Note: the PDK is modified. The flow below ran on ASAP7 with modified .lib files, in which the cells' delays, pin capacitances and power were randomly rescaled. The results are therefore not those of the original ASAP7. The other PDK files (.lef, .gds, wire RC) are unchanged.

--- config.mk ---
export PLATFORM = asap7
export DESIGN_NAME = instruction_fetch
export DESIGN_NICKNAME = d
export VERILOG_FILES = /design/src/rtl/instruction_fetch_pkg.sv /design/src/rtl/instruction_fetch_line_buffer.sv /design/src/rtl/instruction_fetch.sv
export SDC_FILE = /design/constraint.sdc
export NUM_CORES = 1
export LEC_CHECK = 0
export BC_NLDM_LIB_FILES = /design/modified/asap7sc7p5t_AO_RVT_FF_nldm_211120.lib /design/modified/asap7sc7p5t_INVBUF_RVT_FF_nldm_220122.lib /design/modified/asap7sc7p5t_OA_RVT_FF_nldm_211120.lib /design/modified/asap7sc7p5t_SIMPLE_RVT_FF_nldm_211120.lib /design/modified/asap7sc7p5t_SEQ_RVT_FF_nldm_220123.lib
export BUFFER_PORTS_ARGS = -buffer_cell BUFx2_ASAP7_75t_R
export CAP_MARGIN = 0
export CORE_AREA = 1 1 13.4 13.6
export CORNER = BC
export CTS_BUF_LIST = BUFx4_ASAP7_75t_R BUFx8_ASAP7_75t_R
export CTS_CLUSTER_DIAMETER = 40
export DETAILED_ROUTE_END_ITERATION = 16
export DIE_AREA = 0 0 14.4 14.6
export PLACE_DENSITY = 0.78
export SLEW_MARGIN = 20
export SYNTH_ARGS = -nofsm -noshare
export SYNTH_HDL_FRONTEND = slang
export SYNTH_HIERARCHICAL = 1
export SYNTH_MINIMUM_KEEP_SIZE = 0
export SYNTH_SLANG_ARGS = --single-unit
export TNS_END_PERCENT = 30
--- constraint.sdc ---
# times in ps, capacitances in fF
create_clock -name clk -period 135 [get_ports clk]
set_input_delay 20.25 -clock clk [delete_from_list [all_inputs] [get_ports clk]]
set_output_delay 20.25 -clock clk [all_outputs]
set_load 1 [all_outputs]
--- src/rtl/instruction_fetch_pkg.sv ---
// Shared fetch-stage definitions: datapath widths, FSM state encodings and
// the slot-select helper used by the line buffer.
package instruction_fetch_pkg;

  localparam int INSTR_W = 16;
  localparam int LINE_W  = 64;
  localparam int SLOTS   = 4;
  localparam int ADDR_W  = 16;
  localparam int TAG_W   = 13;

  // Fetch FSM encodings (FS_HALT is only reachable with ALIGN_CHECK_EN)
  localparam logic [1:0] FS_FILL  = 2'd0;
  localparam logic [1:0] FS_SERVE = 2'd1;
  localparam logic [1:0] FS_HALT  = 2'd2;

  // Pick 16-bit instruction k out of a line; slot 0 sits in bits 15:0
  function automatic logic [INSTR_W-1:0] slot_instr(input logic [LINE_W-1:0] line,
                                                    input logic [1:0]        slot);
    logic [INSTR_W-1:0] res;
    case (slot)
      2'd0:    res = line[15:0];
      2'd1:    res = line[31:16];
      2'd2:    res = line[47:32];
      2'd3:    res = line[63:48];
      default: res = line[15:0];
    endcase
    return res;
  endfunction

endpackage

--- src/rtl/instruction_fetch_line_buffer.sv ---
// One-line instruction buffer: holds the last fetched 64-bit line with its
// 13-bit tag, answers hit lookups for redirect targets and muxes out the
// instruction selected by the current PC slot.
module instruction_fetch_line_buffer
  import instruction_fetch_pkg::*;
(
  input  logic               clk,
  input  logic               rst,
  input  logic               load,
  input  logic [TAG_W-1:0]   load_tag,
  input  logic [LINE_W-1:0]  load_line,
  input  logic [TAG_W-1:0]   lookup_tag,
  input  logic [1:0]         slot,
  output logic               hit,
  output logic [INSTR_W-1:0] instr,
  output logic               line_valid
);

  logic [LINE_W-1:0] line_r;
  logic [TAG_W-1:0]  tag_r;
  logic              valid_r;

  // Capture a returning memory line together with its tag
  always_ff @(posedge clk or posedge rst) begin
    if (rst) begin
      line_r  <= {LINE_W{1'b0}};
      tag_r   <= {TAG_W{1'b0}};
      valid_r <= 1'b0;
    end else if (load) begin
      line_r  <= load_line;
      tag_r   <= load_tag;
      valid_r <= 1'b1;
    end else begin
      line_r  <= line_r;
      tag_r   <= tag_r;
      valid_r <= valid_r;
    end
  end

  assign hit        = valid_r && (lookup_tag == tag_r);
  assign instr      = slot_instr(line_r, slot);
  assign line_valid = valid_r;

endmodule

--- src/rtl/instruction_fetch.sv ---
// Fetch stage in front of instruction_memory. Owns the PC, the fill/serve
// FSM and the memory-latency counter; issues one 16-bit instruction per
// valid/ready handshake and services redirects (highest priority).
// Optional feature macro: ALIGN_CHECK_EN (odd redirect target -> sticky
// misalign_err and HALT until reset). Default build ignores redirect_pc[0].
module instruction_fetch
  import instruction_fetch_pkg::*;
#(
  parameter logic [15:0] RESET_PC = 16'h0000,
  parameter int          MEM_LAT  = 1
) (
  input  logic        clk,
  input  logic        rst,
  output logic [15:0] mem_addr,
  input  logic [63:0] mem_data,
  output logic [15:0] instr,
  output logic [15:0] instr_pc,
  output logic        instr_valid,
  input  logic        instr_ready,
  input  logic        redirect,
  input  logic [15:0] redirect_pc,
  output logic        misalign_err
);

  localparam int          CNT_W    = (MEM_LAT < 2) ? 1 : $clog2(MEM_LAT + 1);
  localparam logic [15:0] PC_RESET = {RESET_PC[15:1], 1'b0};

  logic [15:0]      pc_r, pc_next_s;
  logic [1:0]       state_r, state_next_s;
  logic [CNT_W-1:0] cnt_r, cnt_next_s;
  logic             capture_s;
  logic             hit_s;
  logic             line_valid_s;
  logic             redirect_act_s;
  logic [15:0]      target_pc_s;

`ifdef ALIGN_CHECK_EN
  logic misalign_r, misalign_next_s;
  assign redirect_act_s = redirect && (state_r != FS_HALT);
  assign target_pc_s    = redirect_pc;
`else
  logic unused_bit0_s;
  assign unused_bit0_s  = redirect_pc[0];
  assign redirect_act_s = redirect;
  assign target_pc_s    = {redirect_pc[15:1], 1'b0};
`endif

  instruction_fetch_line_buffer u_line_buffer (
    .clk        (clk),
    .rst        (rst),
    .load       (capture_s),
    .load_tag   (pc_r[15:3]),
    .load_line  (mem_data),
    .lookup_tag (redirect_pc[15:3]),
    .slot       (pc_r[2:1]),
    .hit        (hit_s),
    .instr      (instr),
    .line_valid (line_valid_s)
  );

  // Next-state logic: redirect first, then fill counting or slot issue
  always_comb begin
    pc_next_s    = pc_r;
    state_next_s = state_r;
    cnt_next_s   = cnt_r;
    capture_s    = 1'b0;
`ifdef ALIGN_CHECK_EN
    misalign_next_s = misalign_r;
`endif
    if (redirect_act_s) begin
`ifdef ALIGN_CHECK_EN
      if (target_pc_s[0]) begin
        misalign_next_s = 1'b1;
        state_next_s    = FS_HALT;
        cnt_next_s      = {CNT_W{1'b0}};
      end else begin
        pc_next_s    = target_pc_s;
        state_next_s = (line_valid_s && hit_s) ? FS_SERVE : FS_FILL;
        cnt_next_s   = {CNT_W{1'b0}};
      end
`else
      pc_next_s    = target_pc_s;
      state_next_s = (line_valid_s && hit_s) ? FS_SERVE : FS_FILL;
      cnt_next_s   = {CNT_W{1'b0}};
`endif
    end else begin
      case (state_r)
        FS_FILL: begin
          if (cnt_r == CNT_W'(MEM_LAT)) begin
            capture_s    = 1'b1;
            cnt_next_s   = {CNT_W{1'b0}};
            state_next_s = FS_SERVE;
          end else begin
            cnt_next_s = cnt_r + CNT_W'(1);
          end
        end
        FS_SERVE: begin
          if (instr_ready) begin
            pc_next_s    = pc_r + 16'd2;
            state_next_s = (pc_r[2:1] == 2'd3) ? FS_FILL : FS_SERVE;
          end else begin
            state_next_s = FS_SERVE;
          end
        end
`ifdef ALIGN_CHECK_EN
        FS_HALT: begin
          state_next_s = FS_HALT;
        end
`endif
        default: begin
          state_next_s = FS_FILL;
          cnt_next_s   = {CNT_W{1'b0}};
        end
      endcase
    end
  end

  // PC, FSM state and latency counter registers
  always_ff @(posedge clk or posedge rst) begin
    if (rst) begin
      pc_r    <= PC_RESET;
      state_r <= FS_FILL;
      cnt_r   <= {CNT_W{1'b0}};
    end else begin
      pc_r    <= pc_next_s;
      state_r <= state_next_s;
      cnt_r   <= cnt_next_s;
    end
  end

`ifdef ALIGN_CHECK_EN
  // Sticky odd-target error flag, cleared only by reset
  always_ff @(posedge clk or posedge rst) begin
    if (rst) begin
      misalign_r <= 1'b0;
    end else begin
      misalign_r <= misalign_next_s;
    end
  end
  assign misalign_err = misalign_r;
`else
  assign misalign_err = 1'b0;
`endif

  assign mem_addr    = {pc_r[15:3], 3'b000};
  assign instr_pc    = pc_r;
  assign instr_valid = (state_r == FS_SERVE);

endmodule

--- asap7_excerpts/config.mk ---
# From asap7/config.mk (excerpt)
# A value set with ?= is a default, which the design's own settings replace.
export DONT_USE_CELLS          = *x1p*_ASAP7* *xp*_ASAP7*
export DONT_USE_CELLS          += SDF* ICG*
export MIN_ROUTING_LAYER       ?= M2
export MIN_CLK_ROUTING_LAYER   ?= M4
export MAX_ROUTING_LAYER       ?= M7
--- asap7_excerpts/tech.lef ---
# From asap7/lef/asap7_tech_1x_201209.lef (excerpt)
LAYER M1
  TYPE ROUTING ;
  DIRECTION VERTICAL ;
  PITCH 0.036 ;
  WIDTH 0.018 ;
END M1
LAYER M2
  TYPE ROUTING ;
  DIRECTION HORIZONTAL ;
  WIDTH 0.018 ;
  PITCH 0.045 0.036 ;
END M2
LAYER M3
  TYPE ROUTING ;
  DIRECTION VERTICAL ;
  PITCH 0.036 ;
  WIDTH 0.018 ;
END M3
LAYER M4
  TYPE ROUTING ;
  DIRECTION HORIZONTAL ;
  PITCH 0.048 ;
  WIDTH 0.024 ;
END M4
LAYER M5
  TYPE ROUTING ;
  DIRECTION VERTICAL ;
  PITCH 0.048 ;
  WIDTH 0.024 ;
END M5
LAYER M6
  TYPE ROUTING ;
  DIRECTION HORIZONTAL ;
  PITCH 0.064 ;
  WIDTH 0.032 ;
END M6
LAYER M7
  TYPE ROUTING ;
  DIRECTION VERTICAL ;
  PITCH 0.064 ;
  WIDTH 0.032 ;
  TYPE ROUTING ;
  DIRECTION VERTICAL ;
END M7
# From asap7/lef/asap7sc7p5t_28_R_1x_220121a.lef (excerpt)
SITE asap7sc7p5t
  CLASS CORE ;
  SIZE 0.054 BY 0.270 ;
END asap7sc7p5t
--- asap7_excerpts/setRC.tcl ---
# From asap7/setRC.tcl (excerpt)
# Resistance in kohm and capacitance in fF, per um of wire. Final timing uses extracted values instead.
set_layer_rc -layer M2 -resistance 4.62311E-02 -capacitance 1.84542E-01
set_layer_rc -layer M3 -resistance 3.63251E-02 -capacitance 1.53955E-01
set_layer_rc -layer M4 -resistance 2.03083E-02 -capacitance 1.89434E-01
set_layer_rc -layer M5 -resistance 1.93005E-02 -capacitance 1.71593E-01
set_layer_rc -layer M6 -resistance 1.18619E-02 -capacitance 1.76146E-01
set_layer_rc -layer M7 -resistance 1.25311E-02 -capacitance 1.47030E-01
set_wire_rc -signal -resistance 3.23151E-02 -capacitance 1.73323E-01
set_wire_rc -clock -resistance 5.13971E-02 -capacitance 1.44549E-01
--- asap7_excerpts/modified/cells.lib ---
/* modified .lib (not the original values) */
/* Excerpt of the modified library that the flow read. It holds, for a selection of cell families,
   the type with the most instances after synthesis of the first run. It also covers part of the
   worst setup path after synthesis of the first run. Some of that path's arcs have their delay
   table, with only the index points near the path's slews and loads. Of an arc's conditions, only
   those that set its delay on the path are kept. The other tables are samples, cut to their first
   index points. All files have the units and conditions of the first. Everything else is left out.
   */
/* /design/modified/asap7sc7p5t_AO_RVT_FF_nldm_211120.lib (modified) */
library (asap7sc7p5t_AO_RVT_FF_nldm_211120) {
  delay_model : table_lookup;
  capacitive_load_unit (1,ff);
  leakage_power_unit : "1pW";
  time_unit : "1ps";
  voltage_unit : "1V";
  nom_voltage : 0.77;
  lu_table_template (delay_template_7x7_x1) {
    variable_1 : input_net_transition;
    variable_2 : total_output_net_capacitance;
  }
  cell (AO21x1_ASAP7_75t_R) {
    area : 0.08748;
    leakage_power () {
      value : 50.8494;
    }
    pin (Y) {
      direction : output;
      function : "(A1 * A2) + (B)";
      max_capacitance : 46.08;
      timing () {
        related_pin : "A1";
        timing_sense : positive_unate;
        timing_type : combinational;
        cell_rise (delay_template_7x7_x1) {
          index_1 ("5, 10");
          index_2 ("0.72, 1.44, 2.88");
          values ( \
            "8.98301, 10.6402, 13.6084", \
            "9.62264, 11.2825, 14.2468" \
          );
        }
      }
    }
    pin (A1) {
      direction : input;
      capacitance : 0.688209;
      rise_capacitance : 0.688209;
      fall_capacitance : 0.678873;
    }
    pin (A2) {
      direction : input;
      capacitance : 0.703932;
      rise_capacitance : 0.703932;
      fall_capacitance : 0.703741;
    }
    pin (B) {
      direction : input;
      capacitance : 0.704254;
      rise_capacitance : 0.695768;
      fall_capacitance : 0.704254;
    }
  }
}
/* /design/modified/asap7sc7p5t_INVBUF_RVT_FF_nldm_220122.lib (modified) */
library (asap7sc7p5t_INVBUF_RVT_FF_nldm_211120) {
  lu_table_template (delay_template_7x7_x1) {
    variable_1 : input_net_transition;
    variable_2 : total_output_net_capacitance;
  }
  cell (BUFx2_ASAP7_75t_R) {
    area : 0.0729;
    leakage_power () {
      value : 47.8382;
    }
    pin (Y) {
      direction : output;
      function : "A";
      max_capacitance : 92.16;
    }
    pin (A) {
      direction : input;
      capacitance : 0.484715;
      rise_capacitance : 0.484715;
      fall_capacitance : 0.484433;
    }
  }
  cell (BUFx3_ASAP7_75t_R) {
    area : 0.08748;
    pin (Y) {
      direction : output;
      function : "A";
      max_capacitance : 92.16;
      timing () {
        related_pin : "A";
        timing_sense : positive_unate;
        timing_type : combinational;
        cell_fall (delay_template_7x7_x1) {
          index_1 ("5, 10");
          index_2 ("2.88, 5.76, 11.52");
          values ( \
            "11.3043, 13.5317, 17.4658", \
            "12.6287, 14.8505, 18.7862" \
          );
        }
      }
    }
    pin (A) {
      direction : input;
      capacitance : 0.582551;
      rise_capacitance : 0.582427;
      fall_capacitance : 0.582551;
    }
  }
  cell (INVx1_ASAP7_75t_R) {
    area : 0.04374;
    leakage_power () {
      value : 24.4622;
    }
    pin (Y) {
      direction : output;
      function : "!A";
      max_capacitance : 46.08;
      timing () {
        related_pin : "A";
        timing_sense : negative_unate;
        timing_type : combinational;
        cell_fall (delay_template_7x7_x1) {
          index_1 ("5, 10");
          index_2 ("0.72, 1.44");
          values ( \
            "3.00388, 4.08243", \
            "3.78268, 5.07949" \
          );
        }
      }
    }
    pin (A) {
      direction : input;
      capacitance : 0.738413;
      rise_capacitance : 0.738372;
      fall_capacitance : 0.738413;
    }
  }
}
/* /design/modified/asap7sc7p5t_OA_RVT_FF_nldm_211120.lib (modified) */
library (asap7sc7p5t_OA_RVT_FF_nldm_211120) {
  lu_table_template (delay_template_7x7_x1) {
    variable_1 : input_net_transition;
    variable_2 : total_output_net_capacitance;
  }
  power_lut_template (power_template_7x7_x1) {
    variable_1 : input_transition_time;
    variable_2 : total_output_net_capacitance;
  }
  cell (OA21x2_ASAP7_75t_R) {
    area : 0.10206;
    leakage_power () {
      value : 112.473;
    }
    pin (Y) {
      direction : output;
      function : "(A1 * B) + (A2 * B)";
      max_capacitance : 92.16;
      timing () {
        related_pin : "B";
        timing_sense : positive_unate;
        timing_type : combinational;
        when : "(A1 * !A2)";
        cell_rise (delay_template_7x7_x1) {
          index_1 ("10, 20");
          index_2 ("1.44, 2.88");
          values ( \
            "18.8526, 21.6568", \
            "20.8248, 23.625" \
          );
        }
      }
      internal_power () {
        related_pin : "B";
        when : "(!A1 * A2)";
        rise_power (power_template_7x7_x1) {
          index_1 ("5, 10");
          index_2 ("1.44, 2.88, 5.76");
          values ( \
            "0.33165, 0.346998, 0.364101", \
            "0.322638, 0.336968, 0.35498" \
          );
        }
      }
    }
    pin (A1) {
      direction : input;
      capacitance : 0.661642;
      rise_capacitance : 0.652828;
      fall_capacitance : 0.661642;
    }
    pin (A2) {
      direction : input;
      capacitance : 0.693884;
      rise_capacitance : 0.693884;
      fall_capacitance : 0.69381;
    }
    pin (B) {
      direction : input;
      capacitance : 0.680863;
      rise_capacitance : 0.680863;
      fall_capacitance : 0.6733;
    }
  }
}
/* /design/modified/asap7sc7p5t_SIMPLE_RVT_FF_nldm_211120.lib (modified) */
library (asap7sc7p5t_SIMPLE_RVT_FF_nldm_250407) {
  lu_table_template (delay_template_7x7) {
    variable_1 : input_net_transition;
    variable_2 : total_output_net_capacitance;
  }
  power_lut_template (power_template_7x7) {
    variable_1 : input_transition_time;
    variable_2 : total_output_net_capacitance;
  }
  cell (AND2x2_ASAP7_75t_R) {
    area : 0.08748;
    cell_leakage_power : 86.82;
    leakage_power () {
      value : 86.82;
    }
    pin (Y) {
      direction : output;
      function : "(A * B)";
      max_capacitance : 92.16;
    }
    pin (A) {
      direction : input;
      capacitance : 0.576838;
      rise_capacitance : 0.576838;
      fall_capacitance : 0.565321;
    }
    pin (B) {
      direction : input;
      capacitance : 0.588551;
      rise_capacitance : 0.587662;
      fall_capacitance : 0.588551;
    }
  }
  cell (AND3x1_ASAP7_75t_R) {
    area : 0.08748;
    pin (Y) {
      direction : output;
      function : "(A * B * C)";
      max_capacitance : 46.08;
      timing () {
        related_pin : "B";
        timing_sense : positive_unate;
        timing_type : combinational;
        cell_rise (delay_template_7x7) {
          index_1 ("10, 20, 40");
          index_2 ("0.72, 1.44");
          values ( \
            "15.7696, 18.0809", \
            "17.4256, 19.7497", \
            "19.8288, 22.2156" \
          );
        }
      }
    }
    pin (A) {
      direction : input;
      capacitance : 0.666388;
      rise_capacitance : 0.66547;
      fall_capacitance : 0.666388;
    }
    pin (B) {
      direction : input;
      capacitance : 0.624696;
      rise_capacitance : 0.624696;
      fall_capacitance : 0.613302;
    }
    pin (C) {
      direction : input;
      capacitance : 0.658325;
      rise_capacitance : 0.658325;
      fall_capacitance : 0.646148;
    }
  }
  cell (NAND2x1_ASAP7_75t_R) {
    area : 0.08748;
    cell_leakage_power : 43.8137;
    leakage_power () {
      value : 43.8137;
    }
    pin (Y) {
      direction : output;
      function : "(!A) + (!B)";
      max_capacitance : 46.08;
      timing () {
        related_pin : "A";
        timing_sense : negative_unate;
        timing_type : combinational;
        cell_rise (delay_template_7x7) {
          index_1 ("10, 20, 40");
          index_2 ("0.72, 1.44, 2.88");
          values ( \
            "7.98488, 9.69697, 13.0278", \
            "10.4502, 12.4873, 15.9494", \
            "14.0186, 16.6367, 21.1477" \
          );
        }
      }
      internal_power () {
        related_pin : "B";
        rise_power (power_template_7x7) {
          index_1 ("5, 10, 20");
          index_2 ("0.72, 1.44");
          values ( \
            "0.455826, 0.498365", \
            "0.41574, 0.452647", \
            "0.401569, 0.423648" \
          );
        }
      }
    }
    pin (A) {
      direction : input;
      capacitance : 1.08977;
      rise_capacitance : 1.08977;
      fall_capacitance : 1.05576;
    }
    pin (B) {
      direction : input;
      capacitance : 1.09136;
      rise_capacitance : 1.08973;
      fall_capacitance : 1.09136;
    }
  }
  cell (NOR2x1_ASAP7_75t_R) {
    area : 0.08748;
    cell_leakage_power : 24.3126;
    leakage_power () {
      value : 24.3126;
    }
    pin (Y) {
      direction : output;
      function : "(!A * !B)";
      max_capacitance : 46.08;
      timing () {
        related_pin : "A";
        timing_sense : negative_unate;
        timing_type : combinational;
        cell_rise (delay_template_7x7) {
          index_1 ("5, 10, 20");
          index_2 ("0.72, 1.44");
          values ( \
            "6.52121, 8.33682", \
            "7.69256, 9.56612", \
            "9.20163, 11.4354" \
          );
        }
      }
    }
    pin (A) {
      direction : input;
      capacitance : 0.893341;
      rise_capacitance : 0.863255;
      fall_capacitance : 0.893341;
    }
    pin (B) {
      direction : input;
      capacitance : 0.905436;
      rise_capacitance : 0.905436;
      fall_capacitance : 0.903829;
    }
  }
  cell (OR4x1_ASAP7_75t_R) {
    area : 0.10206;
    cell_leakage_power : 51.9005;
    leakage_power () {
      value : 51.9005;
    }
    pin (Y) {
      direction : output;
      function : "(A) + (B) + (C) + (D)";
      max_capacitance : 46.08;
      timing () {
        related_pin : "A";
        timing_sense : positive_unate;
        timing_type : combinational;
        cell_rise (delay_template_7x7) {
          index_1 ("5, 10, 20");
          index_2 ("0.72, 1.44");
          values ( \
            "7.24975, 8.74663", \
            "8.28562, 9.7843", \
            "9.71352, 11.2421" \
          );
        }
      }
    }
    pin (A) {
      direction : input;
      capacitance : 0.512405;
      rise_capacitance : 0.512405;
      fall_capacitance : 0.511196;
    }
    pin (B) {
      direction : input;
      capacitance : 0.478643;
      rise_capacitance : 0.469672;
      fall_capacitance : 0.478643;
    }
    pin (C) {
      direction : input;
      capacitance : 0.477621;
      rise_capacitance : 0.467739;
      fall_capacitance : 0.477621;
    }
    pin (D) {
      direction : input;
      capacitance : 0.491746;
      rise_capacitance : 0.481003;
      fall_capacitance : 0.491746;
    }
  }
  cell (TIEHIx1_ASAP7_75t_R) {
    area : 0.04374;
    cell_leakage_power : 0.484314;
    leakage_power () {
      value : 0.484314;
    }
    pin (H) {
      direction : output;
      function : "1";
    }
  }
  cell (XNOR2x2_ASAP7_75t_R) {
    area : 0.16038;
    cell_leakage_power : 103.425;
    leakage_power () {
      value : 103.425;
    }
    pin (Y) {
      direction : output;
      function : "(A * B) + (!A * !B)";
      max_capacitance : 92.16;
      timing () {
        related_pin : "A";
        timing_sense : non_unate;
        timing_type : combinational;
        cell_rise (delay_template_7x7) {
          index_1 ("5, 10, 20");
          index_2 ("1.44, 2.88");
          values ( \
            "18.0397, 20.0123", \
            "19.0449, 21.0222", \
            "20.8042, 22.779" \
          );
        }
      }
    }
    pin (A) {
      direction : input;
      capacitance : 0.984838;
      rise_capacitance : 0.979005;
      fall_capacitance : 0.984838;
    }
    pin (B) {
      direction : input;
      capacitance : 0.923049;
      rise_capacitance : 0.923049;
      fall_capacitance : 0.835577;
    }
  }
}
/* /design/modified/asap7sc7p5t_SEQ_RVT_FF_nldm_220123.lib (modified) */
library (asap7sc7p5t_SEQ_RVT_FF_nldm_220123) {
  lu_table_template (delay_template_7x7) {
    variable_1 : input_net_transition;
    variable_2 : total_output_net_capacitance;
  }
  power_lut_template (passive_power_template_7x1) {
    variable_1 : input_transition_time;
  }
  cell (DFFASRHQNx1_ASAP7_75t_R) {
    area : 0.37908;
    leakage_power () {
      value : 118.216;
    }
    pin (QN) {
      direction : output;
      function : "IQN";
      max_capacitance : 46.08;
      timing () {
        related_pin : "CLK";
        timing_sense : non_unate;
        timing_type : rising_edge;
        cell_rise (delay_template_7x7) {
          index_1 ("5, 10");
          index_2 ("1.44, 2.88");
          values ( \
            "36.0235, 41.2118", \
            "37.3809, 42.5717" \
          );
        }
      }
    }
    pin (CLK) {
      direction : input;
      capacitance : 0.39749;
      rise_capacitance : 0.39749;
      fall_capacitance : 0.397337;
      internal_power () {
        when : "(!D * !RESETN * !SETN * !QN)";
        rise_power (passive_power_template_7x1) {
          index_1 ("5, 10, 20");
          values ( \
            "0.37464, 0.369219, 0.363969" \
          );
        }
      }
    }
    pin (D) {
      direction : input;
      capacitance : 0.492509;
      rise_capacitance : 0.492509;
      fall_capacitance : 0.490204;
    }
    pin (RESETN) {
      direction : input;
      capacitance : 0.634298;
      rise_capacitance : 0.634298;
      fall_capacitance : 0.632239;
    }
    pin (SETN) {
      direction : input;
      capacitance : 0.919923;
      rise_capacitance : 0.918067;
      fall_capacitance : 0.919923;
    }
    ff (IQN,IQNN) {
      clear : "!SETN";
      clocked_on : "CLK";
      next_state : "!D";
      preset : "!RESETN";
    }
  }
}
Results with the modified .lib:
Yosys cells after proc, flatten, opt, wreduce, memory -nomap -nowiden:

Cells that the tools add are included.

* register bits after elaboration: 97
* bits in latches: 0
* RAM bits: 0
* memory bits (read-only): 0
* output and inout port bits: 50
* word-level logic and storage cells: 38
* memories: 0

* add/subtract/negate cells: 2
* $mul: 0
* divide/modulo/power cells: 0
* $lt $le $gt $ge: 0
* equal/unequal tests: 7
* shift operators: 0
* mux-type cells: 16
* bitwise logic cells: 0
* reduce and logical (&&, ||, !) cells: 7

Operators by type and width (count)
* 16-bit case mux with 4 select lines: 1
* 16-bit two-way mux: 3
* 16-bit by 2-bit adder with 16-bit output (second input constant): 1
* 13-bit == test: 1
* 1-bit two-way mux: 8
* 2-bit by 1-bit == test with 1-bit output (second input constant): 2
* 2-bit == test (second input constant): 2
* 2-bit logical NOT: 2
* 2-bit two-way mux: 2
* 2-bit case mux with 2 select lines: 1
* 2-bit nonzero test: 2
* 3-bit != test (second input constant): 1
* 1-bit logical AND: 2
* 2-bit by 1-bit != test with 1-bit output (second input constant): 1
* 1-bit case mux with 2 select lines: 1
* 2-bit AND reduction: 1
* 1-bit adder (second input constant): 1

Logic depth before layout (Yosys ltp):

Gate-level depths: netlist of the first run.

* depth in word-level cells: 5
* mapped depth: 9

Modules after synthesis:

The synthesis of the first run kept the hierarchy.

By module, submodules not included
* instruction_fetch_line_buffer: times used 1, cells an instance 395, area an instance 58.437 sq um, seq. area each 29.568 sq um
* instruction_fetch: times used 1, cells an instance 141, area an instance 17.860 sq um, seq. area each 6.444 sq um

Worst setup path before layout of the first run:

OpenSTA, ideal clock, no wires.

* kind: register -> register
* start point: register state_r[0]
* end point: register u_line_buffer.line_r[58]
* data arrival time: 136.1 ps
* required time: 121.9 ps
* setup slack: -14.2 ps
* cell stages (with the launch flop): 8
* buffers on the path: 3
* cells stage by stage: DFFASRHQNx1 -> BUFx2 -> AND3x1 -> INVx1 -> BUFx3 -> BUFx2 -> NAND2x1 -> OA21x2

* cells in the longest elaborated chain, start to end: 3

Ends and longest elaborated chain
* start, declared: RTL line instruction_fetch.sv:29 `logic [1:0] state_r, state_next_s;`
* start signal, assigned: RTL line instruction_fetch.sv:126 `state_r <= state_next_s;`
* 2-bit logical NOT: RTL line instruction_fetch.sv:87 `case (state_r)`
* 1-bit two-way mux: RTL line instruction_fetch.sv:87
* 1-bit two-way mux: RTL line instruction_fetch.sv:70 `if (redirect_act_s) begin`
* via capture_s: RTL line instruction_fetch.sv:31 `logic capture_s;`
* end signal, assigned: RTL line instruction_fetch_line_buffer.sv:26 `line_r <= {LINE_W{1'b0}};`
* end signal, assigned: RTL line instruction_fetch_line_buffer.sv:30 `line_r <= load_line;`
* end signal, assigned: RTL line instruction_fetch_line_buffer.sv:34 `line_r <= line_r;`
* end, declared: RTL line instruction_fetch_line_buffer.sv:19 `logic [LINE_W-1:0] line_r;`

The timed path passes the listed nets, and every way through them passes these cells.
A chain may end at the register's enable or synchronous reset.

Worst setup path in the final report of the first run:

* start point: register pc_r[2], in the netlist instr_pc[2]
* end point: output port instr[6]

* cells in the longest elaborated chain, start to end: 2

Ends and longest elaborated chain
* start, declared: RTL line instruction_fetch.sv:28 `logic [15:0] pc_r, pc_next_s;`
* start signal, assigned: RTL line instruction_fetch.sv:125 `pc_r <= pc_next_s;`
* 2-bit == test (tied with other cells): RTL line instruction_fetch_pkg.sv:20 `case (slot)`
* 16-bit case mux with 4 select lines *: RTL line instruction_fetch_pkg.sv:20
* end, declared: RTL line instruction_fetch.sv:16 `output logic [15:0] instr,`

Every way passes the cells marked *; elsewhere a longest branch is shown, timed or not.

Cells and area after synthesis of the first run, for the excerpt's cell types:

Cells by type
* DFFASRHQNx1: count 95, area of all instances 36.013 sq um
* NAND2x1: count 94, area of all instances 8.223 sq um
* OA21x2: count 77, area of all instances 7.859 sq um
* INVx1: count 55, area of all instances 2.406 sq um
* AO21x1: count 40, area of all instances 3.499 sq um
* BUFx2: count 37, area of all instances 2.697 sq um
* AND2x2: count 17, area of all instances 1.487 sq um
* NOR2x1: count 16, area of all instances 1.400 sq um
* XNOR2x2: count 10, area of all instances 1.604 sq um
* OR4x1: count 10, area of all instances 1.021 sq um
* BUFx3: count 9, area of all instances 0.787 sq um
* AND3x1: count 3, area of all instances 0.262 sq um
* TIEHIx1: count 2, area of all instances 0.087 sq um
* types not in the excerpt (17): count 71, area of all instances 8.952 sq um
* all cells: count 536, area of all instances 76.297 sq um

Cell delays on the worst setup path before layout of the first run:

OpenSTA, ideal clock, no wires.

* kind: register -> register
* launch clock arrival: 0.0 ps

Arc by arc
* DFFASRHQNx1: pins CLK -> QN, transitions rise -> rise, input slew 0.0 ps, output load 2.25 fF, cell delay 37.6 ps
* BUFx2: pins A -> Y, transitions rise -> rise, input slew 20.9 ps, output load 5.19 fF, cell delay 18.7 ps
* AND3x1: pins B -> Y, transitions rise -> rise, input slew 15.2 ps, output load 0.74 fF, cell delay 16.7 ps
* INVx1: pins A -> Y, transitions rise -> fall, input slew 8.3 ps, output load 1.07 fF, cell delay 4.1 ps
* BUFx3: pins A -> Y, transitions fall -> fall, input slew 4.9 ps, output load 5.53 fF, cell delay 13.3 ps
* BUFx2: pins A -> Y, transitions fall -> fall, input slew 10.2 ps, output load 7.44 fF, cell delay 18.9 ps
* NAND2x1: pins A -> Y, transitions fall -> rise, input slew 17.5 ps, output load 0.68 fF, cell delay 9.7 ps
* OA21x2: pins B -> Y, transitions rise -> rise, input slew 10.1 ps, output load 0.49 fF, cell delay 17.0 ps

* data arrival time: 136.1 ps
* required time: 121.9 ps
* setup slack: -14.2 ps

Results with the modified .lib:
==> impl_metrics.toml, run 1 <==
[status]
status = "finished with violations"
violations = "setup timing"

[logic_synthesis]
seq_area_frac_synth = 0.472
synth.distinct_cells = 30
synth_comb_area_leader = "compound AO/OA/AOI/OAI gates"
ys_warn_count = 33
synth-seq-cells = 95
synthAdderAreaFrac = 0
synth.avg_cell_area_sq_um = 0.142
syn_area_sq_um = 76.3
yosys.area_share.simple = 0.188
synth_xor_area_frac = 0.0357
synth_compound_area_frac = 0.212
synth_cells = 536

[place]
hpwl_microns = 1360
io_buffers = 127
place_congestion = 0.640
dp.cells = 861

[global_routing]
grtUsageTotal = 0.110
grt_pass1_vias = 6279
grt_first_pass_wirelength_microns = 2940
grt_max_degree = 45
overflow = 0

[worst_setup_path]
cpMaxStageDelayCell = "DFFASRHQNx1"
r2r_cells = 6
start_kind = "flop"
worstSetupPathType = "reg2out"
crit_arrival_ps = 162
r2r_start = "instr_pc[2]"
crit_chain = "INVx2, BUFx6f, NAND2x1, OA211x2, AO21x1, BUFx2"
r2r-end = "instr_pc[6]"
crit_fanout = 9
regToRegSetupSlack_ps = -21
crit_path_end_kind = "output port"
cp.buffers_inverters = 3
crit_family = "flip-flops"
timing.critical_path.slowest_cell_delay_ps = 41
worstPathRequired_ps = 115

[pwr]
p_switching_mw = 1.60
ir_drop_uv = 15400
powerDensity_nw_per_um2 = 59400
pwr-share-seq = 0.365
switching_share = 0.252
pwr-share-comb = 0.512
clkPwrFrac = 0.124
p_int_mw = 4.75
leakagePower_nw = 39.0

[routing]
via_count = 6190
drt_iter0_drc = 161
totalWireLength_microns = 1880
drc = 0
firstDrtPassIters = 5
final_antenna_net_count = 0
vias_per_cell = 6.35
wl_per_cell_microns = 1.93

[layout]
post-route-util = 0.695
area_growth_pct = 40.0
final_common_cell = "BUFx2"
final_cell_mix = "187 x BUFx2, 95 x DFFASRHQNx1, 95 x TIEHIx1"
nFillCells = 731
fin_cells = 975
fin_nets = 962
antenna_cells = 0
drive_gt1_frac = 0.547

[sta]
setup_viol_count_final = 70
period_share = 1.35
skew_ps = 2.38
hold_viol = 0
maxSlewViolCount = 0
grt_setup_unrepaired = "true"
worst_pin_slew_ps = 65.4
slew_headroom = 0.796
hold_slack_ps = 2.10
setup_ws_ps = -47.6
post-route-min-period_ps = 183
fmaxAchievable_mhz = 5480

[clock_tree]
clock-root-buffer = "BUFx4"
htree_levels = 3
cts_buffer_depth = 2
path_clk_slew_ps = 15
cts_tree = "done"
clock_latency_ps = 38
cts_buffers = 9
clock-sinks = 95

[floorplanning]
die_h_microns = 14.6
die_w_microns = 14.4
core-area_sq_um = 154
start_util = 0.497
die-area_sq_um = 210
io_pins = 134
num_rows = 46

[job]
maxCapViolCount = 0

[min_path]
hp-class = "in2async"
-- worst register-to-register path, stage by stage (launching register included) --
cell and delay, ps:
DFFASRHQNx1 41, BUFx3 14, OR4x1 20, OR4x2 29
BUFx3 14, XNOR2x2 17, AO21x1 9
-- metal layers --
metal  global-route usage  vias up  wire length [microns]
M1                      -     2317                      -
M2                  0.218     3308                    609
M3                  0.240      475                    978
M4                 0.0368       82                    206
M5                 0.0375        4                     81
M6                      0        4                      0
M7                0.00329        -                      6
-- layout make-up --
type                            count  area [sq um]  area share
Inverter                           56          2.64      0.0247
Tie cell                          100          4.37      0.0410
Sequential cell                    95          36.0       0.337
Clock buffer                       13          1.40      0.0131
Timing Repair Buffer              284          24.4       0.228
Clock inverter                      3         0.175     0.00164
Timing Repair inverter              2         0.146     0.00137
Tap cell                           92          2.68      0.0251
Multi-Input combinational cell    330          35.0       0.328
-- power groups by stage --
stage | Clock (mW) | Sequential [mW] | Combinational [mW]
finish | 0.787 | 2.31 | 3.25
detailed placement | 0 | 2.34 | 2.86
floorplan | 0 | 2.33 | 2.23
CTS | 0.791 | 2.30 | 3.12
global route | 0.823 | 2.34 | 3.34
global placement | 0 | 2.33 | 2.83
-- synth_stat cells, drive strengths merged --
cell	count	share of area
OR3	8	0.0092
XNOR2	10	0.021
OR4	10	0.013
AND4	3	0.0042
AO21	40	0.046
AOI22	2	0.0038
AND2	17	0.019
BUF	52	0.059
OA211	20	0.031
NOR2	16	0.018
DFFASRHQN	95	0.47
OA21	77	0.10
INV	56	0.032
TIEHI	2	0.0011
AND3	3	0.0034
OR5	4	0.0061
AOI21	1	0.0015
TIELO	1	0.00057
OR2	4	0.0046
NAND2	94	0.11
OA22	2	0.0038
OAI21	7	0.011
XOR2	7	0.015
AND5	1	0.0015
AO31	4	0.012
-- flip-flops by register name (all words and copies together) (netlist names) --
| name | flops |
|---|---|
| u_line_buffer/line_valid | 1 |
| instr_pc | 15 |
| u_line_buffer/tag_r | 13 |
| u_line_buffer/line_r | 64 |
| state_r | 1 |
| cnt_r | 1 |
-- through the flow --
| stage | power, mW | TNS, ps | instance area [sq um] | setup slack, ps |
|---|---|---|---|---|
| after global routing | 6.50 | -1389 | 107 | -54.1 |
| after floorplan | 4.56 | -666 | 83.3 | -10.1 |
| after global placement | 5.16 | -575 | 95.4 | -17.8 |
| after detailed placement | 5.20 | -615 | 95.4 | -20.6 |
| final | 6.35 | -1053 | 107 | -47.6 |
| after CTS | 6.22 | -946 | 105 | -47.0 |
-- worst max path at each step --
| stage | from | end | cells past startpoint |
|---|---|---|---|
| after global placement | instr_pc[2] | instr_pc[7] | 4 |
| after detailed placement | instr_pc[2] | instr_pc[9] | 4 |
| after CTS | instr_pc[2] | instr[6] | 6 |
| after floorplan | instr_pc[2] | instr_pc[7] | 5 |
| final | instr_pc[2] | instr[6] | 6 |
| after global routing | instr_pc[2] | instr[3] | 6 |
-- logic make-up (layout without fill, tap and decap cells) --
kind of cell,count (synthesis),in the layout
flip-flops,95,95
XOR/XNOR,17,17
other,3,100
AND/OR/NAND/NOR,160,160
AO/OA/AOI/OAI,153,153
buffers and inverters,108,358
-- what timing repair did --
action	in CTS	in global routing
hold endpoints to repair	98	1
resized for setup	37	32
hold buffers	72	1
pin swaps	17	13
endpoints found under the setup margin	101	107
setup buffers	15	5
gates cloned	3	3
No activity file was read; power rests on OpenSTA's default activity.
==> run 2: changes to the inputs <==
SETUP_SLACK_MARGIN = 50.0   (was unset)
Results with the modified .lib:
==> impl_metrics.toml, run 2 (same netlist as run 1, synthesis figures left out) <==
[global_routing]
grtUsagem4 = 0.0294
grtUsageTotal = 0.113
grt.m2_usage = 0.241
overflow = 0
grt_pass1_vias = 6184
grt_busiest_layer = "M3"
grtUsagem3 = 0.243
grt_first_pass_wirelength_microns = 3030
grt_max_degree = 58

[sta]
slew_headroom = 0.811
setup_ws_ps = -52.4
hold_viol = 0
grt_setup_unrepaired = "true"
setup_viol_count_final = 101
post-route-min-period_ps = 187
period_share = 1.39
skew_ps = 2.84
worst_pin_slew_ps = 60.4
final.setup.tns_ps = -1245
maxSlewViolCount = 0
fmaxAchievable_mhz = 5340

[worst_setup_path]
regToRegSetupSlack_ps = -21
crit_path_end_kind = "output port"
start_kind = "flop"
r2r_start = "instr_pc[2]"
crit_arrival_ps = 167
crit_chain = "INVx2, BUFx4f, NAND2x1, OA211x2, AO21x1, BUFx2"
worstSetupPathType = "reg2out"
crit_fanout = 7
cpMaxStageDelayCell = "DFFASRHQNx1"
r2r_cells = 5
worstPathRequired_ps = 115
crit_start = "instr_pc[2]"
cp.buffers_inverters = 3
setup.worst_path.end = "instr[9]"
timing.critical_path.slowest_cell_delay_ps = 42
r2r-end = "instr_pc[7]"
crit_family = "flip-flops"
crit_cells = 6

[min_path]
hp-class = "in2reg"

[floorplanning]
die_h_microns = 14.6
io_pins = 134
die_w_microns = 14.4
start_util = 0.497
num_rows = 46
die-area_sq_um = 210
core-area_sq_um = 154

[clock_tree]
cts_buffer_depth = 2
htree_levels = 3
cts_buffers = 9
clock-sinks = 95
path_clk_slew_ps = 15
clock_latency_ps = 39
clock-root-buffer = "BUFx4"
cts_tree = "done"

[layout]
final_cell_mix = "163 x BUFx2, 95 x DFFASRHQNx1, 95 x TIEHIx1"
fin_cells = 989
fin_nets = 978
top_register = "u_line_buffer/line_r"
final_common_cell = "BUFx2"
multi_input_area_sq_um = 37.3
nFillCells = 679
area_growth_pct = 47.4
register_area_sq_um = 36.0
drive_gt1_frac = 0.604
antenna_cells = 0
post-route-util = 0.732
largest_reg_flops = 64

[routing]
vias_per_cell = 6.48
drt_iter0_drc = 124
drc = 0
totalWireLength_microns = 1950
firstDrtPassIters = 4
wl_per_cell_microns = 1.97
final_antenna_net_count = 0
via_count = 6411

[place]
io_buffers = 127
hpwl_microns = 1350
place_congestion = 0.590
dp.cells = 869

[pwr]
p_switching_mw = 1.74
powerDensity_nw_per_um2 = 60500
leakagePower_nw = 43.6
pwr-share-seq = 0.351
switching_share = 0.255
ir_drop_uv = 14400
pwr-share-comb = 0.537
clkPwrFrac = 0.112
p_int_mw = 5.06

[job]
maxCapViolCount = 0

[status]
status = "finished with violations"
violations = "setup timing"
## run 2: changes by cell type in the layout (fill, tap and decap cells not counted), moves of 2 or more
cell	change
BUFx12f	+7
BUFx2	-24
BUFx3	+23
BUFx4	-2
BUFx4f	+5
BUFx6f	+3
INVx1	-6
INVx3	+4
NAND2x1	-39
NAND2x2	+39
## run 2: worst min-delay path by stage
| stage | slack, ps | endpoint | cells after the start | start |
|---|---|---|---|---|
| 6_report | 2 | instr_pc[5] | 3 | redirect_pc[5] |
| 2_1_floorplan | 19 | cnt_r | 1 | rst |
| 5_1_grt | 0.5 | instr_pc[5] | 3 | redirect_pc[5] |
| 4_1_cts | 0.8 | instr_pc[4] | 3 | redirect_pc[4] |
| 3_3_place_gp | 33 | cnt_r | 2 | rst |
| 3_5_place_dp | 34 | instr_pc[2] | 2 | rst |
## run 2: power groups by stage
| stage | Sequential [mW] | Clock (mW) | Combinational (mW) |
|---|---|---|---|
| after CTS | 2.38 | 0.759 | 3.48 |
| after detailed placement | 2.37 | 0 | 3.02 |
| after global placement | 2.36 | 0 | 3.00 |
| after floorplan | 2.37 | 0 | 2.34 |
| final | 2.39 | 0.763 | 3.65 |
| after global routing | 2.41 | 0.790 | 3.74 |
## run 2: what timing repair did
action                     4_1_cts  5_1_grt
cloned                          11        3
setup endpoints to repair      140      140
pin swaps                       43       21
setup buffers                   13        6
hold endpoints to repair       111        2
resized for setup              114       28
hold buffers                    71        2
## run 2: per-layer routing
metal	up-vias	wire (microns)
M1	2347	-
M2	3520	644
M3	459	1030
M4	85	195
M5	0	81
M6	0	0
M7	-	0
## run 2: final cells by class
class | count | share of cell area
clock buffer | 11 | 0.0113
clock inverter | 3 | 0.00182
inverter | 56 | 0.0245
multi-input combinational | 330 | 0.331
sequential | 95 | 0.320
tap | 92 | 0.0239
tie | 100 | 0.0389
timing repair buffer | 299 | 0.245
timing repair inverter | 3 | 0.00246
## run 2: worst register-to-register path, stage delays in order, from the launching register on
cell	delay, ps
DFFASRHQNx1	42
BUFx3	14
OR4x1	19
OR4x2	28
OR4x1	21
OA211x2	28
## run 2: metrics by stage
stage	setup slack [ps]	hold WS (ps)	cell area, sq um	total power [mW]
2_1_floorplan	-10.1	19.3	84.5	4.71
3_3_place_gp	-15.5	33.2	97.5	5.35
3_5_place_dp	-17.6	33.6	97.5	5.39
4_1_cts	-50.7	0.758	110	6.62
5_1_grt	-56.6	0.486	112	6.95
6_report	-52.4	2.04	112	6.80
==> run 3: changes to the inputs <==
CORE_AREA = 1 1 12.7 12.9   (was 1 1 13.4 13.6)
DIE_AREA = 0 0 13.7 13.9   (was 0 0 14.4 14.6)
PLACE_DENSITY = 0.83   (was 0.78)
clock period = 175 ps   (was 135 ps; I/O delays follow)
Results with the modified .lib:
==> impl_metrics.toml, run 3 (same netlist as run 1, synthesis figures left out) <==
[routing]
final_antenna_net_count = 0
drc = 0
m3_length_microns = 945
drt_iter0_drc = 141
wl_m4_microns = 227
via_count = 5926
vias_per_cell = 6.75
totalWireLength_microns = 1870
wl_per_cell_microns = 2.13
wl_m2_microns = 614
firstDrtPassIters = 4

[worst_setup_path]
cpMaxStageDelayCell = "DFFASRHQNx1"
crit_chain = "INVx2, BUFx2, OA211x2, AO21x1, BUFx2"
worstSetupPathType = "reg2out"
crit_path_end_kind = "output port"
crit_fanout = 12
timing.critical_path.slowest_cell_delay_ps = 43
crit_arrival_ps = 168
path_common_cell = "BUFx2"
crit_family = "compound AO/OA/AOI/OAI gates"
worstPathRequired_ps = 149
cp.buffers_inverters = 3
start_kind = "flop"

[sta]
grt_setup_unrepaired = "true"
worst_pin_slew_ps = 61.0
skew_ps = 2.21
setup_viol_count_final = 16
maxSlewViolCount = 0
slew_headroom = 0.809
hold_viol = 0
fmaxAchievable_mhz = 5160
period_share = 1.11
setup_ws_ps = -18.8
hold_slack_ps = 2.65
post-route-min-period_ps = 194

[place]
place_congestion = 0.556
io_buffers = 127
hpwl_microns = 1240

[layout]
drive_gt1_frac = 0.556
post-route-util = 0.772
largest_reg_flops = 64
area_growth_pct = 37.0
antenna_cells = 0
fin_nets = 873
nFillCells = 578
register_area_sq_um = 36.0
final_common_cell = "BUFx2"
top_register = "u_line_buffer/line_r"
final_cell_mix = "106 x BUFx2, 95 x DFFASRHQNx1, 95 x TIEHIx1"
multi_input_area_sq_um = 37.8

[global_routing]
grt_first_pass_wirelength_microns = 2850
grt_max_degree = 39
grtUsageTotal = 0.118
overflow = 0
grt_pass1_vias = 5676

[floorplanning]
num_rows = 43
die_h_microns = 13.9
die-area_sq_um = 190
die_w_microns = 13.7
io_pins = 134
start_util = 0.563
core-area_sq_um = 135

[clock_tree]
path_clk_slew_ps = 14
clock-sinks = 95
cts_buffer_depth = 2
cts_buffers = 9
clock_latency_ps = 37
htree_levels = 3
clock-root-buffer = "BUFx4"
cts_tree = "done"

[pwr]
leakagePower_nw = 41.1
power_mw = 5.07
ir_drop_uv = 16200
powerDensity_nw_per_um2 = 48500

[min_path]
hp-class = "in2reg"

[job]
maxCapViolCount = 0

[status]
violations = "setup timing"
status = "finished with violations"
## run 3: stage by stage
step | std cells | area [sq um] | setup TNS, ps | setup slack, ps
finish | 878 | 105 | -281 | -18.8
global route | 878 | 105 | -337 | -22.0
CTS | 860 | 102 | -241 | -16.0
detailed placement | 813 | 90.1 | 0 | 12.7
global placement | 813 | 90.1 | 0 | 15.3
floorplan | 633 | 82.2 | 0 | 27.9
## run 3: worst paths after layout
path / start / endpoint / slack [ps] / depth (start not counted)
worst max-delay path: instr_pc[2] / instr[4] / -19 / 5
worst min-delay path: mem_data[61] / u_line_buffer/line_r[61] / 3 / 2
worst max register to register: instr_pc[2] / instr_pc[6] / 10 / 6
worst min register to register: u_line_buffer/line_valid / u_line_buffer/line_valid / 33 / 1
max in group asynchronous: rst / u_line_buffer/tag_r[9] / 118 / 4
min in group asynchronous: rst / u_line_buffer/tag_r[5] / 7 / 3
## run 3: worst register-to-register path: stages, from the launching register on
cell         delay [ps]
DFFASRHQNx1          44
BUFx3                15
OR4x1                25
OR4x2                30
BUFx3                14
XNOR2x2              17
AO21x1                9
## run 3: power breakdown
part	internal (mW)	switching [mW]	leakage (nW)
Clock	0.374	0.221	0.610
Sequential	1.47	0.394	7.20
Combinational	1.90	0.718	33.3
Total	3.74	1.33	41.1
## run 3: layer usage
metal  global-route usage  part of all wire  vias up
M1                      -                 -     2137
M2                  0.263              0.33     3204
M3                  0.240              0.51      498
M4                 0.0297              0.12       87
M5                 0.0439             0.043        0
M6                      0                 0        0
M7                      0                 0        -
## run 3: timing repair
| item | CTS | global route |
|---|---|---|
| setup endpoints to repair | 135 | 137 |
| endpoints found under the hold margin | 10 | 2 |
| gates resized for setup | 159 | 25 |
| setup buffers | 22 | 13 |
| hold buffers | 1 | 2 |
| pin swaps | 80 | 82 |
| gates cloned | 10 | 3 |
## run 3: layout make-up
class                      instances  area share
tap                               86      0.0240
inverter                          56      0.0254
timing repair inverter             1     0.00112
tie                              100      0.0419
sequential                        95       0.345
clock buffer                      13      0.0134
timing repair buffer             196       0.187
multi-input combinational        330       0.362
clock inverter                     1    0.000558
